$ cat config.mk
export PLATFORM = asap7
export DESIGN_NAME = div_seq
export DESIGN_NICKNAME = d
export VERILOG_FILES = /design/src/rtl/div_seq.sv
export SDC_FILE = /design/constraint.sdc
export NUM_CORES = 1
export LEC_CHECK = 0
export ABC_AREA = 1
export BUFFER_PORTS_ARGS = -buffer_cell BUFx3_ASAP7_75t_R
export CAP_MARGIN = 20
export CORE_ASPECT_RATIO = 0.6
export CORE_MARGIN = 1
export CORE_UTILIZATION = 48
export CORNER = BC
export DETAILED_ROUTE_END_ITERATION = 8
export PLACE_DENSITY_LB_ADDON = 0.05
export REMOVE_ABC_BUFFERS = 1
export SLEW_MARGIN = 10
export SYNTH_ARGS = -nofsm -noshare
export SYNTH_HDL_FRONTEND = slang
export SYNTH_SLANG_ARGS = --single-unit
$ cat constraint.sdc
# times in ps, capacitances in fF
create_clock -name clk -period 270 [get_ports clk]
set_input_delay 13.5 -clock clk [delete_from_list [all_inputs] [get_ports clk]]
set_output_delay 13.5 -clock clk [all_outputs]
set_load 5 [all_outputs]
$ cat src/rtl/div_seq.sv
// Multi-cycle RV32M divider: radix-2 restoring divide, one quotient bit per cycle.
// Divide-by-zero and signed overflow bypass the iteration and finish in one cycle.
module div_seq #(
    parameter int XLEN  = 32,
    parameter int CNT_W = 5
) (
    input  logic            clk,
    input  logic            rst,
    input  logic            start,
    input  logic [1:0]      op,
    input  logic [XLEN-1:0] a,
    input  logic [XLEN-1:0] b,
    input  logic            flush,
    output logic            busy,
    output logic            done,
    output logic [XLEN-1:0] result
);

    localparam logic [1:0] S_IDLE = 2'd0;
    localparam logic [1:0] S_RUN  = 2'd1;
    localparam logic [1:0] S_FIX  = 2'd2;
    localparam logic [1:0] S_DONE = 2'd3;

    localparam logic [XLEN-1:0] MIN_NEG = {1'b1, {(XLEN-1){1'b0}}};

    logic [1:0]      r_state;
    logic [CNT_W-1:0] r_cnt;
    logic [XLEN-1:0] r_quo;
    logic [XLEN-1:0] r_rem;
    logic [XLEN-1:0] r_div;
    logic [1:0]      r_op;
    logic            r_neg_q;
    logic            r_neg_r;
    logic [XLEN-1:0] r_result;

    logic            w_signed;
    logic            w_a_neg;
    logic            w_b_neg;
    logic [XLEN-1:0] w_a_mag;
    logic [XLEN-1:0] w_b_mag;
    logic            w_div0;
    logic            w_ovf;
    logic [XLEN-1:0] w_special_quo;
    logic [XLEN-1:0] w_special_rem;
    logic [XLEN+1:0] w_trial;
    logic            w_trial_neg;
    logic [XLEN-1:0] w_quo_fix;
    logic [XLEN-1:0] w_rem_fix;

    // op[0]=1 selects the unsigned variants (DIVU/REMU)
    assign w_signed = ~op[0];
    assign w_a_neg  = w_signed & a[XLEN-1];
    assign w_b_neg  = w_signed & b[XLEN-1];
    assign w_a_mag  = w_a_neg ? (~a + 1'b1) : a;
    assign w_b_mag  = w_b_neg ? (~b + 1'b1) : b;

    assign w_div0 = (b == '0);
    assign w_ovf  = w_signed && (a == MIN_NEG) && (b == '1);

    assign w_special_quo = w_div0 ? '1 : MIN_NEG;
    assign w_special_rem = w_div0 ? a  : '0;

    // Trial subtract on the shifted partial remainder, two guard bits keep the sign
    assign w_trial     = {1'b0, r_rem, r_quo[XLEN-1]} - {2'b00, r_div};
    assign w_trial_neg = w_trial[XLEN+1];

    assign w_quo_fix = r_neg_q ? (~r_quo + 1'b1) : r_quo;
    assign w_rem_fix = r_neg_r ? (~r_rem + 1'b1) : r_rem;

    always_ff @(posedge clk or posedge rst) begin
        if (rst) begin
            r_state  <= S_IDLE;
            r_cnt    <= '0;
            r_quo    <= '0;
            r_rem    <= '0;
            r_div    <= '0;
            r_op     <= '0;
            r_neg_q  <= 1'b0;
            r_neg_r  <= 1'b0;
            r_result <= '0;
        end else begin
            case (r_state)
                S_IDLE: begin
                    if (start && !flush) begin
                        r_op    <= op;
                        r_neg_q <= w_a_neg ^ w_b_neg;
                        r_neg_r <= w_a_neg;
                        r_div   <= w_b_mag;
                        r_cnt   <= '0;
                        if (w_div0 || w_ovf) begin
                            r_quo    <= w_special_quo;
                            r_rem    <= w_special_rem;
                            r_result <= op[1] ? w_special_rem : w_special_quo;
                            r_state  <= S_DONE;
                        end else begin
                            r_quo   <= w_a_mag;
                            r_rem   <= '0;
                            r_state <= S_RUN;
                        end
                    end
                end
                S_RUN: begin
                    if (flush) begin
                        r_state <= S_IDLE;
                    end else begin
                        r_quo <= {r_quo[XLEN-2:0], ~w_trial_neg};
                        r_rem <= w_trial_neg ? {r_rem[XLEN-2:0], r_quo[XLEN-1]}
                                             : w_trial[XLEN-1:0];
                        r_cnt <= r_cnt + CNT_W'(1);
                        if (r_cnt == CNT_W'(XLEN-1)) begin
                            r_state <= S_FIX;
                        end
                    end
                end
                S_FIX: begin
                    if (flush) begin
                        r_state <= S_IDLE;
                    end else begin
                        r_quo    <= w_quo_fix;
                        r_rem    <= w_rem_fix;
                        r_result <= r_op[1] ? w_rem_fix : w_quo_fix;
                        r_state  <= S_DONE;
                    end
                end
                default: begin
                    r_state <= S_IDLE;
                end
            endcase
        end
    end

    assign busy   = (r_state != S_IDLE);
    assign done   = (r_state == S_DONE);
    assign result = r_result;

endmodule

==> results.json, run 1 <==
{
  "yosysMostFrequentCell": "INVx1",
  "hp-class": "primary input to register",
  "yosysSeqAreaShare_pct": 22.71,
  "fin_skew_ps": 9.599,
  "area_growth_pct": 21.31,
  "status": "finished with violations",
  "remaining_drc_errors": 0,
  "min_from": "a[17]",
  "ys.flop_type": "DFFASRHQNx1",
  "gp_congestion": 0.6376,
  "clock_sinks": 138,
  "grt_max_degree": 60,
  "synthArstFlopShare_pct": 100.0,
  "finalCritPeriodShare_pct": 100.4,
  "violations": "negative setup slack",
  "nets": 2516,
  "synthTopCellsByArea": "DFFASRHQNx1 23%, AOI21x1 10%, OAI21x1 7.3%, XOR2x2 7.2%, NOR2x1 7.0%",
  "cts.path.max_buffers": 2,
  "first_iter_violations": 304,
  "start_util_pct": 48.72,
  "vias_per_cell": 7.547,
  "worstPathRequired_ps": 317,
  "cap_viol_max_count": 0,
  "grt_pass1_vias": 17151,
  "startpoint_type": "register",
  "slew_viol_final": 0,
  "critPathCaptureType": "register",
  "hold_violations": 0,
  "p_per_area_nw_per_um2": 40770,
  "coreArea_sq_um": 472.8,
  "routed_wirelength_um": 6764,
  "crit_start": "r_rem[1]$_DFFE_PP0P_",
  "leakagePower_nw": 166.2,
  "fillers": 2752,
  "multi_input_area_sq_um": 160.8,
  "dp.cells": 2389,
  "r2r_start": "r_rem[1]$_DFFE_PP0P_",
  "yosysWarnings": 1,
  "dr.pass1.iters": 4,
  "synthCells": 1961,
  "cp_top_family": "compound AO/OA/AOI/OAI gates",
  "clock-root-buffer": "BUFx8",
  "max_freq_mhz": 3690,
  "cp_max_fo": 5,
  "die_h_um": 18.97,
  "io-pin-count": 104,
  "fin_cells": 2614,
  "rsz0062_at_grt": "yes",
  "setup_slack_ps": -1.001,
  "yosys.area.top_type_share_pct": 22.71,
  "cpPeakStageDelay_ps": 47,
  "min_period_ps": 271.0,
  "port-buffer-count": 103,
  "synth_cell_types": 45,
  "worst_pin_slew_ps": 228.7,
  "h-tree-depth": 4,
  "fin_area_sq_um": 279.4,
  "critPathSlowestCell": "DFFASRHQNx1",
  "syn_area_per_cell_sq_um": 0.1175,
  "place_area_sq_um": 254.6,
  "r2r_end": "r_rem[30]$_DFFE_PP0P_",
  "worst-path-buf-inv": 4,
  "fin_util_pct": 59.10,
  "grt_pass1_wl_um": 9897,
  "clk_latency_ps": 66,
  "worstHoldEndpoint": "r_rem[17]$_DFFE_PP0P_",
  "arrival_ps": 318,
  "crit_type": "register to register",
  "peakVddDrop_v": 0.01675,
  "ff_latch_area_sq_um": 52.31,
  "cts_tree": "built",
  "wire_per_inst_um": 2.588,
  "setup_violations": 2,
  "grt_usage_pct": 13.92,
  "r2r_slack_ps": -1,
  "vias": 19727,
  "dp_hpwl_um": 5237,
  "cts_buffers": 17,
  "clkTransAtPathRegs_ps": 18,
  "fp-row-count": 62,
  "synth_area_sq_um": 230.3,
  "max_slew_margin_pct": 28.53,
  "crit_chain": "BUFx3, BUFx6f, XNOR2x2, NAND2x2, OAI21x1, AOI21x1, BUFx6f, NOR2x2, OAI21x1, INVx1, OAI21x1, NAND3x2, AOI21x1, AOI21x1",
  "drive_gt1_share_pct": 36.94,
  "whs_path_depth": 5,
  "ys_seq_elements": 138,
  "ant_nets": 0,
  "r2r_cells": 14,
  "synth_top_area_cell": "DFFASRHQNx1",
  "grt-ovfl-total": 0,
  "dieArea_sq_um": 574.4,
  "fp.dieW_um": 30.28,
  "insertedDiodeCount": 0,
  "synthTopCellsByCount": "247 x INVx1, 202 x AOI21x1, 184 x NOR2x1"
}
[cell usage in the layout (no fill, tap or decap), types with 17 or more instances in the layout]
| master | netlist | layout |
|---|---|---|
| AND2x2 | 136 | 136 |
| AND3x1 | 83 | 82 |
| AND4x1 | 17 | 17 |
| AO21x1 | 168 | 163 |
| AOI21x1 | 202 | 202 |
| AOI22x1 | 17 | 17 |
| BUFx2 | 83 | 148 |
| BUFx3 | 12 | 255 |
| BUFx6f | 4 | 21 |
| DFFASRHQNx1 | 138 | 138 |
| INVx1 | 247 | 240 |
| NAND2x1 | 176 | 166 |
| NAND3x1 | 28 | 23 |
| NOR2x1 | 184 | 179 |
| OA21x2 | 91 | 91 |
| OAI21x1 | 144 | 144 |
| TIEHIx1 | 1 | 138 |
| XNOR2x2 | 45 | 45 |
| XOR2x2 | 104 | 104 |
[cells by family (layout without fill, tap and decap cells)]
logic type	count (synthesis)	in the layout	share of synthesized area, %
compound gates	658	658	31.49
buf+inv	350	710	8.241
flops	138	138	22.71
xor+xnor	149	149	10.37
fa+ha+maj	3	3	0.2025
other cells	1	138	0.01899
simple gates	662	662	26.96
[metrics by stage]
stage	setup TNS, ps	setup slack [ps]	hold WS [ps]	total power, mW
after floorplan	-28619	-353.1	21.66	8.379
after global placement	0	4.605	37.03	9.633
after detailed placement	0	4.416	38.00	9.670
after CTS	-3.929	-1.592	0.02822	10.82
after global routing	-47.22	-10.79	2.045	11.73
final	-1.434	-1.001	0.6696	11.39
[metal layers]
metal	GRT usage (%)	vias to the layer above	routed length [um]
M2	37.06	11040	2861
M4	4.089	107	843
M3	25.24	1319	2959
M6	0	0	0
M1	-	7261	-
M5	1.775	0	100
M7	0	-	0
[area by class of cell]
type                            instances  share of cell area, %
Clock buffer                           19                  2.066
Sequential cell                       138                  18.72
Tap cell                              156                  1.628
Inverter                              249                  3.950
Tie cell                              138                  2.160
Multi-Input combinational cell       1472                  57.53
Timing Repair Buffer                  429                  13.25
Clock inverter                         13                 0.6888
[flip-flops by register name, summed over array words and instances (netlist names)]
name / count
r_cnt: 5
r_div: 32
r_neg_q: 1
r_neg_r: 1
r_op: 1
r_quo: 32
r_rem: 32
r_state: 2
result: 32
[worst register-to-register path, delay by kind of cell (launching register included)]
family                 cells  stage delay, ps
AO/OA/AOI/OAI              6              80
XOR/XNOR                   1              23
buffers and inverters      4              69
flip-flops                 1              47
AND/OR/NAND/NOR            3              35
[how the worst max path moves through the flow]
| stage | cells after the start | endpoint |
|---|---|---|
| finish | 14 | r_rem[30]$_DFFE_PP0P_ |
| detailed placement | 13 | r_rem[30]$_DFFE_PP0P_ |
| floorplan | 7 | r_rem[19]$_DFFE_PP0P_ |
| CTS | 13 | r_rem[30]$_DFFE_PP0P_ |
| global placement | 12 | r_rem[30]$_DFFE_PP0P_ |
| global route | 14 | r_rem[30]$_DFFE_PP0P_ |
[power by group]
part / internal [mW] / switching (mW) / leakage (nW)
combinational: 3.86 / 4.78 / 143
clock: 0.651 / 0.438 / 6.85
sequential: 1.31 / 0.353 / 16.0
total: 5.83 / 5.57 / 166
[what timing repair did]
action                     in CTS  in global routing
setup buffers                   0                 40
hold endpoints to repair      168                  0
pin swaps                       0                 53
gates cloned                    0                  5
hold buffers                  148                  0
setup endpoints to repair       4                 39
resized for setup               0                 47
Power figures use the tool's default switching activity.
==> run 2, diff against run 1 <==
--- a/config.mk
+++ b/config.mk
@@ -13,7 +13,7 @@
 export CORE_UTILIZATION = 48
 export CORNER = BC
 export DETAILED_ROUTE_END_ITERATION = 8
-export PLACE_DENSITY_LB_ADDON = 0.05
+export PLACE_DENSITY = 0.71
 export REMOVE_ABC_BUFFERS = 1
 export SLEW_MARGIN = 10
 export SYNTH_ARGS = -nofsm -noshare
==> results.json, run 2 (synthesized netlist as in run 1, its figures left out) <==
{
  "status": "finished with violations",
  "violations": "negative setup slack",
  "die_h_um": 18.97,
  "final_common_cell": "BUFx3",
  "setup_violations": 19,
  "max_freq_mhz": 3621,
  "ant_nets": 0,
  "worst_pin_slew_ps": 99.35,
  "holdWs_ps": 3.865,
  "routed_wirelength_um": 6615,
  "wirelength_m2_um": 2472,
  "h-tree-depth": 4,
  "cts_tree": "built",
  "dp_hpwl_um": 5111,
  "cp_max_fo": 6,
  "dr.pass1.iters": 4,
  "fillers": 2580,
  "fp.dieW_um": 30.28,
  "finalCritPeriodShare_pct": 102.3,
  "critPathCaptureType": "register",
  "rsz0062_at_grt": "yes",
  "wire_per_inst_um": 2.529,
  "first_iter_violations": 343,
  "route.m3.wl_um": 2904,
  "startpoint_type": "register",
  "p_per_area_nw_per_um2": 41290,
  "port-buffer-count": 103,
  "peakVddDrop_v": 0.01388,
  "io-pin-count": 104,
  "grt-ovfl-total": 0,
  "worstPathRequired_ps": 314,
  "cts_buffers": 17,
  "fin_skew_ps": 6.499,
  "wl_m4_um": 1129,
  "vias": 20068,
  "gp_congestion": 0.6810,
  "vias_per_cell": 7.671,
  "fin_util_pct": 59.29,
  "clock_sinks": 138,
  "area_growth_pct": 21.69,
  "final_cell_mix": "250 x BUFx3, 240 x INVx1, 202 x AOI21x1",
  "grt_usage_pct": 13.51,
  "min_period_ps": 276.2,
  "setup_slack_ps": -6.171,
  "insertedDiodeCount": 0,
  "coreArea_sq_um": 472.8,
  "fp-row-count": 62,
  "hp-class": "primary input to register",
  "remaining_drc_errors": 0,
  "max_slew_margin_pct": 68.95,
  "cts.path.max_buffers": 2,
  "leakagePower_nw": 168.5,
  "dieArea_sq_um": 574.4,
  "grt_pass1_wl_um": 9734,
  "clkTransAtPathRegs_ps": 11,
  "nets": 2519,
  "grt_pass1_vias": 17682,
  "slew_viol_final": 0,
  "cap_viol_max_count": 0,
  "grt_max_degree": 39,
  "clock-root-buffer": "BUFx8",
  "drive_gt1_share_pct": 36.83,
  "arrival_ps": 320,
  "clk_latency_ps": 63,
  "start_util_pct": 48.72,
  "crit_type": "register to register",
  "hold_violations": 0
}
## run 2: where the power goes
| group | internal [mW] | switching, mW | leakage (nW) |
|---|---|---|---|
| Clock | 0.694 | 0.395 | 6.91 |
| Combinational | 4.00 | 4.82 | 146 |
| Sequential | 1.32 | 0.355 | 16.0 |
## run 2: path summary, 6_finish.rpt
kind | end | slack, ps | depth (start not counted) | start
worst max register to register | r_rem[18]$_DFFE_PP0P_ | -6 | 14 | r_div[29]$_DFFE_PP0P_
min in group asynchronous | r_quo[24]$_DFFE_PP0P_ | 12 | 6 | rst
worst min register to register | r_quo[14]$_DFFE_PP0P_ | 46 | 1 | r_quo[14]$_DFFE_PP0P_
worst max-delay path | r_rem[18]$_DFFE_PP0P_ | -6 | 14 | r_div[29]$_DFFE_PP0P_
worst min-delay path | r_div[18]$_DFFE_PP0P_ | 4 | 5 | b[18]
max in group asynchronous | r_quo[18]$_DFFE_PP0P_ | 191 | 7 | rst
## run 2: cell type report
class | count | area (sq um) | area share (%)
sequential | 138 | 52.31 | 18.66
clock inverter | 8 | 0.6853 | 0.2445
tap | 156 | 4.549 | 1.623
clock buffer | 23 | 6.430 | 2.294
multi-input combinational | 1472 | 160.7 | 57.33
timing repair buffer | 432 | 38.56 | 13.76
tie | 138 | 6.036 | 2.153
inverter | 249 | 11.04 | 3.937
## run 2: stage by stage
step | instances | setup TNS [ps] | area (sq um) | worst slack [ps] | power [mW]
finish | 2616 | -49.22 | 280.3 | -6.171 | 11.57
global route | 2616 | -198.6 | 280.3 | -12.01 | 11.90
CTS | 2574 | 0 | 273.6 | 1.072 | 10.93
detailed placement | 2394 | 0 | 255.5 | 2.749 | 9.768
global placement | 2394 | 0 | 255.5 | 4.663 | 9.696
floorplan | 1997 | -28619 | 228.3 | -353.1 | 8.379
## run 2: critical path, stage by stage, from the launching register on
cell         delay (ps)
DFFASRHQNx1          47
XNOR2x2              30
INVx2                 8
NOR2x1               10
AND3x1               19
NAND2x1              20
NOR2x1               12
NOR2x1               12
OAI21x1              14
INVx2                15
BUFx6f               18
BUFx4f               18
BUFx3                15
OAI21x1               7
AOI21x1               9
## run 2: repair_timing
item	CTS	global route
gates cloned	0	5
setup endpoints to repair	3	43
pin swaps	2	57
setup buffers	0	37
resized for setup	1	34
hold endpoints to repair	145	0
hold buffers	149	0
## run 2: layer usage
metal	vias up	global-route usage [%]	part of all wire (%)
M1	7267	-	-
M2	11011	34.24	37
M3	1670	24.55	44
M4	120	5.516	17
M5	0	1.972	1.7
M6	0	0	0
M7	-	0	0
==> run 3, diff against run 2 <==
--- a/config.mk
+++ b/config.mk
@@ -13,6 +13,7 @@
 export CORE_UTILIZATION = 48
 export CORNER = BC
 export DETAILED_ROUTE_END_ITERATION = 8
+export HOLD_SLACK_MARGIN = 15.0
 export PLACE_DENSITY = 0.71
 export REMOVE_ABC_BUFFERS = 1
 export SLEW_MARGIN = 10
==> results.json, run 3 (synthesized netlist as in run 1, its figures left out) <==
{
  "place_area_sq_um": 255.5,
  "clk_latency_ps": 63,
  "final_common_cell": "BUFx3",
  "cap_viol_max_count": 0,
  "cpPeakStageDelay_ps": 47,
  "finalCritPeriodShare_pct": 102.4,
  "arrival_ps": 320,
  "clock_sinks": 138,
  "ant_nets": 0,
  "remaining_drc_errors": 0,
  "hold_violations": 0,
  "r2r_slack_ps": -6,
  "drive_gt1_share_pct": 39.09,
  "start_util_pct": 48.72,
  "worstPathRequired_ps": 314,
  "wl_m4_um": 1162,
  "fin_skew_ps": 7.202,
  "insertedDiodeCount": 0,
  "violations": "negative setup slack",
  "crit_top_cell": "NOR2x1",
  "worst_pin_slew_ps": 118.0,
  "startpoint_type": "register",
  "peakVddDrop_v": 0.01387,
  "setup_violations": 15,
  "io-pin-count": 104,
  "rsz0062_at_grt": "yes",
  "die_h_um": 18.97,
  "hp-class": "primary input to async pin",
  "dieArea_sq_um": 574.4,
  "crit_chain": "XNOR2x2, INVx2, NOR2x1, AND3x1, NAND2x1, NOR2x1, NOR2x1, OAI21x1, BUFx6f, BUFx6f, BUFx16f, AOI21x1, OAI21x1, AOI22x1",
  "coreArea_sq_um": 472.8,
  "crit_type": "register to register",
  "fp-row-count": 62,
  "critPathCaptureType": "register",
  "grt_usage_pct": 13.72,
  "grt_pass1_vias": 18125,
  "r2r_start": "r_div[29]$_DFFE_PP0P_",
  "h-tree-depth": 4,
  "fp.dieW_um": 30.28,
  "cts_buffers": 17,
  "wirelength_m2_um": 2476,
  "r2r_cells": 14,
  "p_per_area_nw_per_um2": 40530,
  "status": "finished with violations",
  "vias": 20598,
  "max_freq_mhz": 3618,
  "dp_hpwl_um": 5111,
  "wire_per_inst_um": 2.481,
  "area_growth_pct": 24.62,
  "max_slew_margin_pct": 63.14,
  "clkTransAtPathRegs_ps": 12,
  "gp_congestion": 0.6810,
  "setup_slack_ps": -6.383,
  "clock-root-buffer": "BUFx8",
  "vias_per_cell": 7.604,
  "routed_wirelength_um": 6722,
  "final_cell_mix": "248 x BUFx3, 245 x BUFx2, 241 x INVx1",
  "leakagePower_nw": 173.3,
  "cts.path.max_buffers": 2,
  "r2r_end": "r_rem[10]$_DFFE_PP0P_",
  "min_period_ps": 276.4,
  "dr.pass1.iters": 5,
  "fin_area_sq_um": 287.1,
  "slew_viol_final": 0,
  "grt-ovfl-total": 0,
  "port-buffer-count": 103,
  "nets": 2612,
  "first_iter_violations": 401,
  "grt_pass1_wl_um": 9907,
  "cp_max_fo": 5,
  "cts_tree": "built",
  "grt_max_degree": 39,
  "route.m3.wl_um": 2962,
  "pre_cts_ws_ps": 2.749,
  "critPathSlowestCell": "DFFASRHQNx1"
}
[run 3: cell count changes in the layout (fill, tap and decap cells not counted)]
cell   previous run  this run
INVx1           240       241
INVx2             8         7
BUFx3           250       248
BUFx2           150       245
[run 3: worst max-delay path by stage]
stage	startpoint	end	slack [ps]	cells past startpoint
after floorplan	r_state[0]$_DFFE_PP0P_	r_rem[19]$_DFFE_PP0P_	-353	7
after global placement	r_rem[23]$_DFFE_PP0P_	r_rem[28]$_DFFE_PP0P_	5	12
after detailed placement	r_rem[23]$_DFFE_PP0P_	r_rem[28]$_DFFE_PP0P_	3	12
after CTS	r_rem[2]$_DFFE_PP0P_	result[20]$_DFFE_PP0P_	1	11
after global routing	r_div[29]$_DFFE_PP0P_	r_rem[10]$_DFFE_PP0P_	-12	14
final	r_div[29]$_DFFE_PP0P_	r_rem[10]$_DFFE_PP0P_	-6	14
[run 3: timing repair]
action                                  in CTS  in global routing
endpoints found under the setup margin       3                 43
resized for setup                            1                 33
endpoints found under the hold margin      195                  0
pin swaps                                    2                 60
hold buffers                               244                  0
setup buffers                                0                 35
cloned                                       0                  5
[run 3: metal layers]
layer | up-vias | GRT usage [%] | part of all wire (%)
M7 | - | 0 | 0
M6 | 0 | 0 | 0.030
M5 | 6 | 2.043 | 1.8
M4 | 139 | 5.463 | 17
M3 | 1737 | 25.13 | 44
M2 | 11263 | 34.65 | 37
M1 | 7453 | - | -
[run 3: power by group]
part,switching (mW),internal [mW],total [mW]
combinational,4.83,4.04,8.87
clock,0.398,0.695,1.09
sequential,0.354,1.32,1.67
[run 3: cell type report]
type                    count  area, sq um
fillers                  2565        185.7
multi-input cells        1472        160.7
tie cells                 138        6.036
inverters                 249        11.02
clock inverters             8       0.6853
well taps                 156        4.549
clock buffers              23        6.430
repair buffers            525        45.31
flip-flops and latches    138        52.31
[run 3: worst max-delay path: cells and delay by family (launching register included)]
| kind | cells | cell delay, ps |
|---|---|---|
| AND/OR/NAND/NOR | 5 | 72 |
| buffers and inverters | 4 | 57 |
| AO/OA/AOI/OAI | 4 | 48 |
| flip-flops | 1 | 47 |
| XOR/XNOR | 1 | 30 |
[run 3: stage by stage]
stage          cells  total power, mW  util [%]  setup TNS, ps  hold slack (ps)
4_1_cts         2669            11.00     59.33              0            15.11
2_1_floorplan   1997            8.379         -         -28619            21.66
3_5_place_dp    2394            9.768     54.05              0            31.34
5_1_grt         2709            11.95     60.72         -202.5            16.00
6_report        2709            11.63     60.72         -42.81            17.85
3_3_place_gp    2394            9.696     54.05              0            31.66
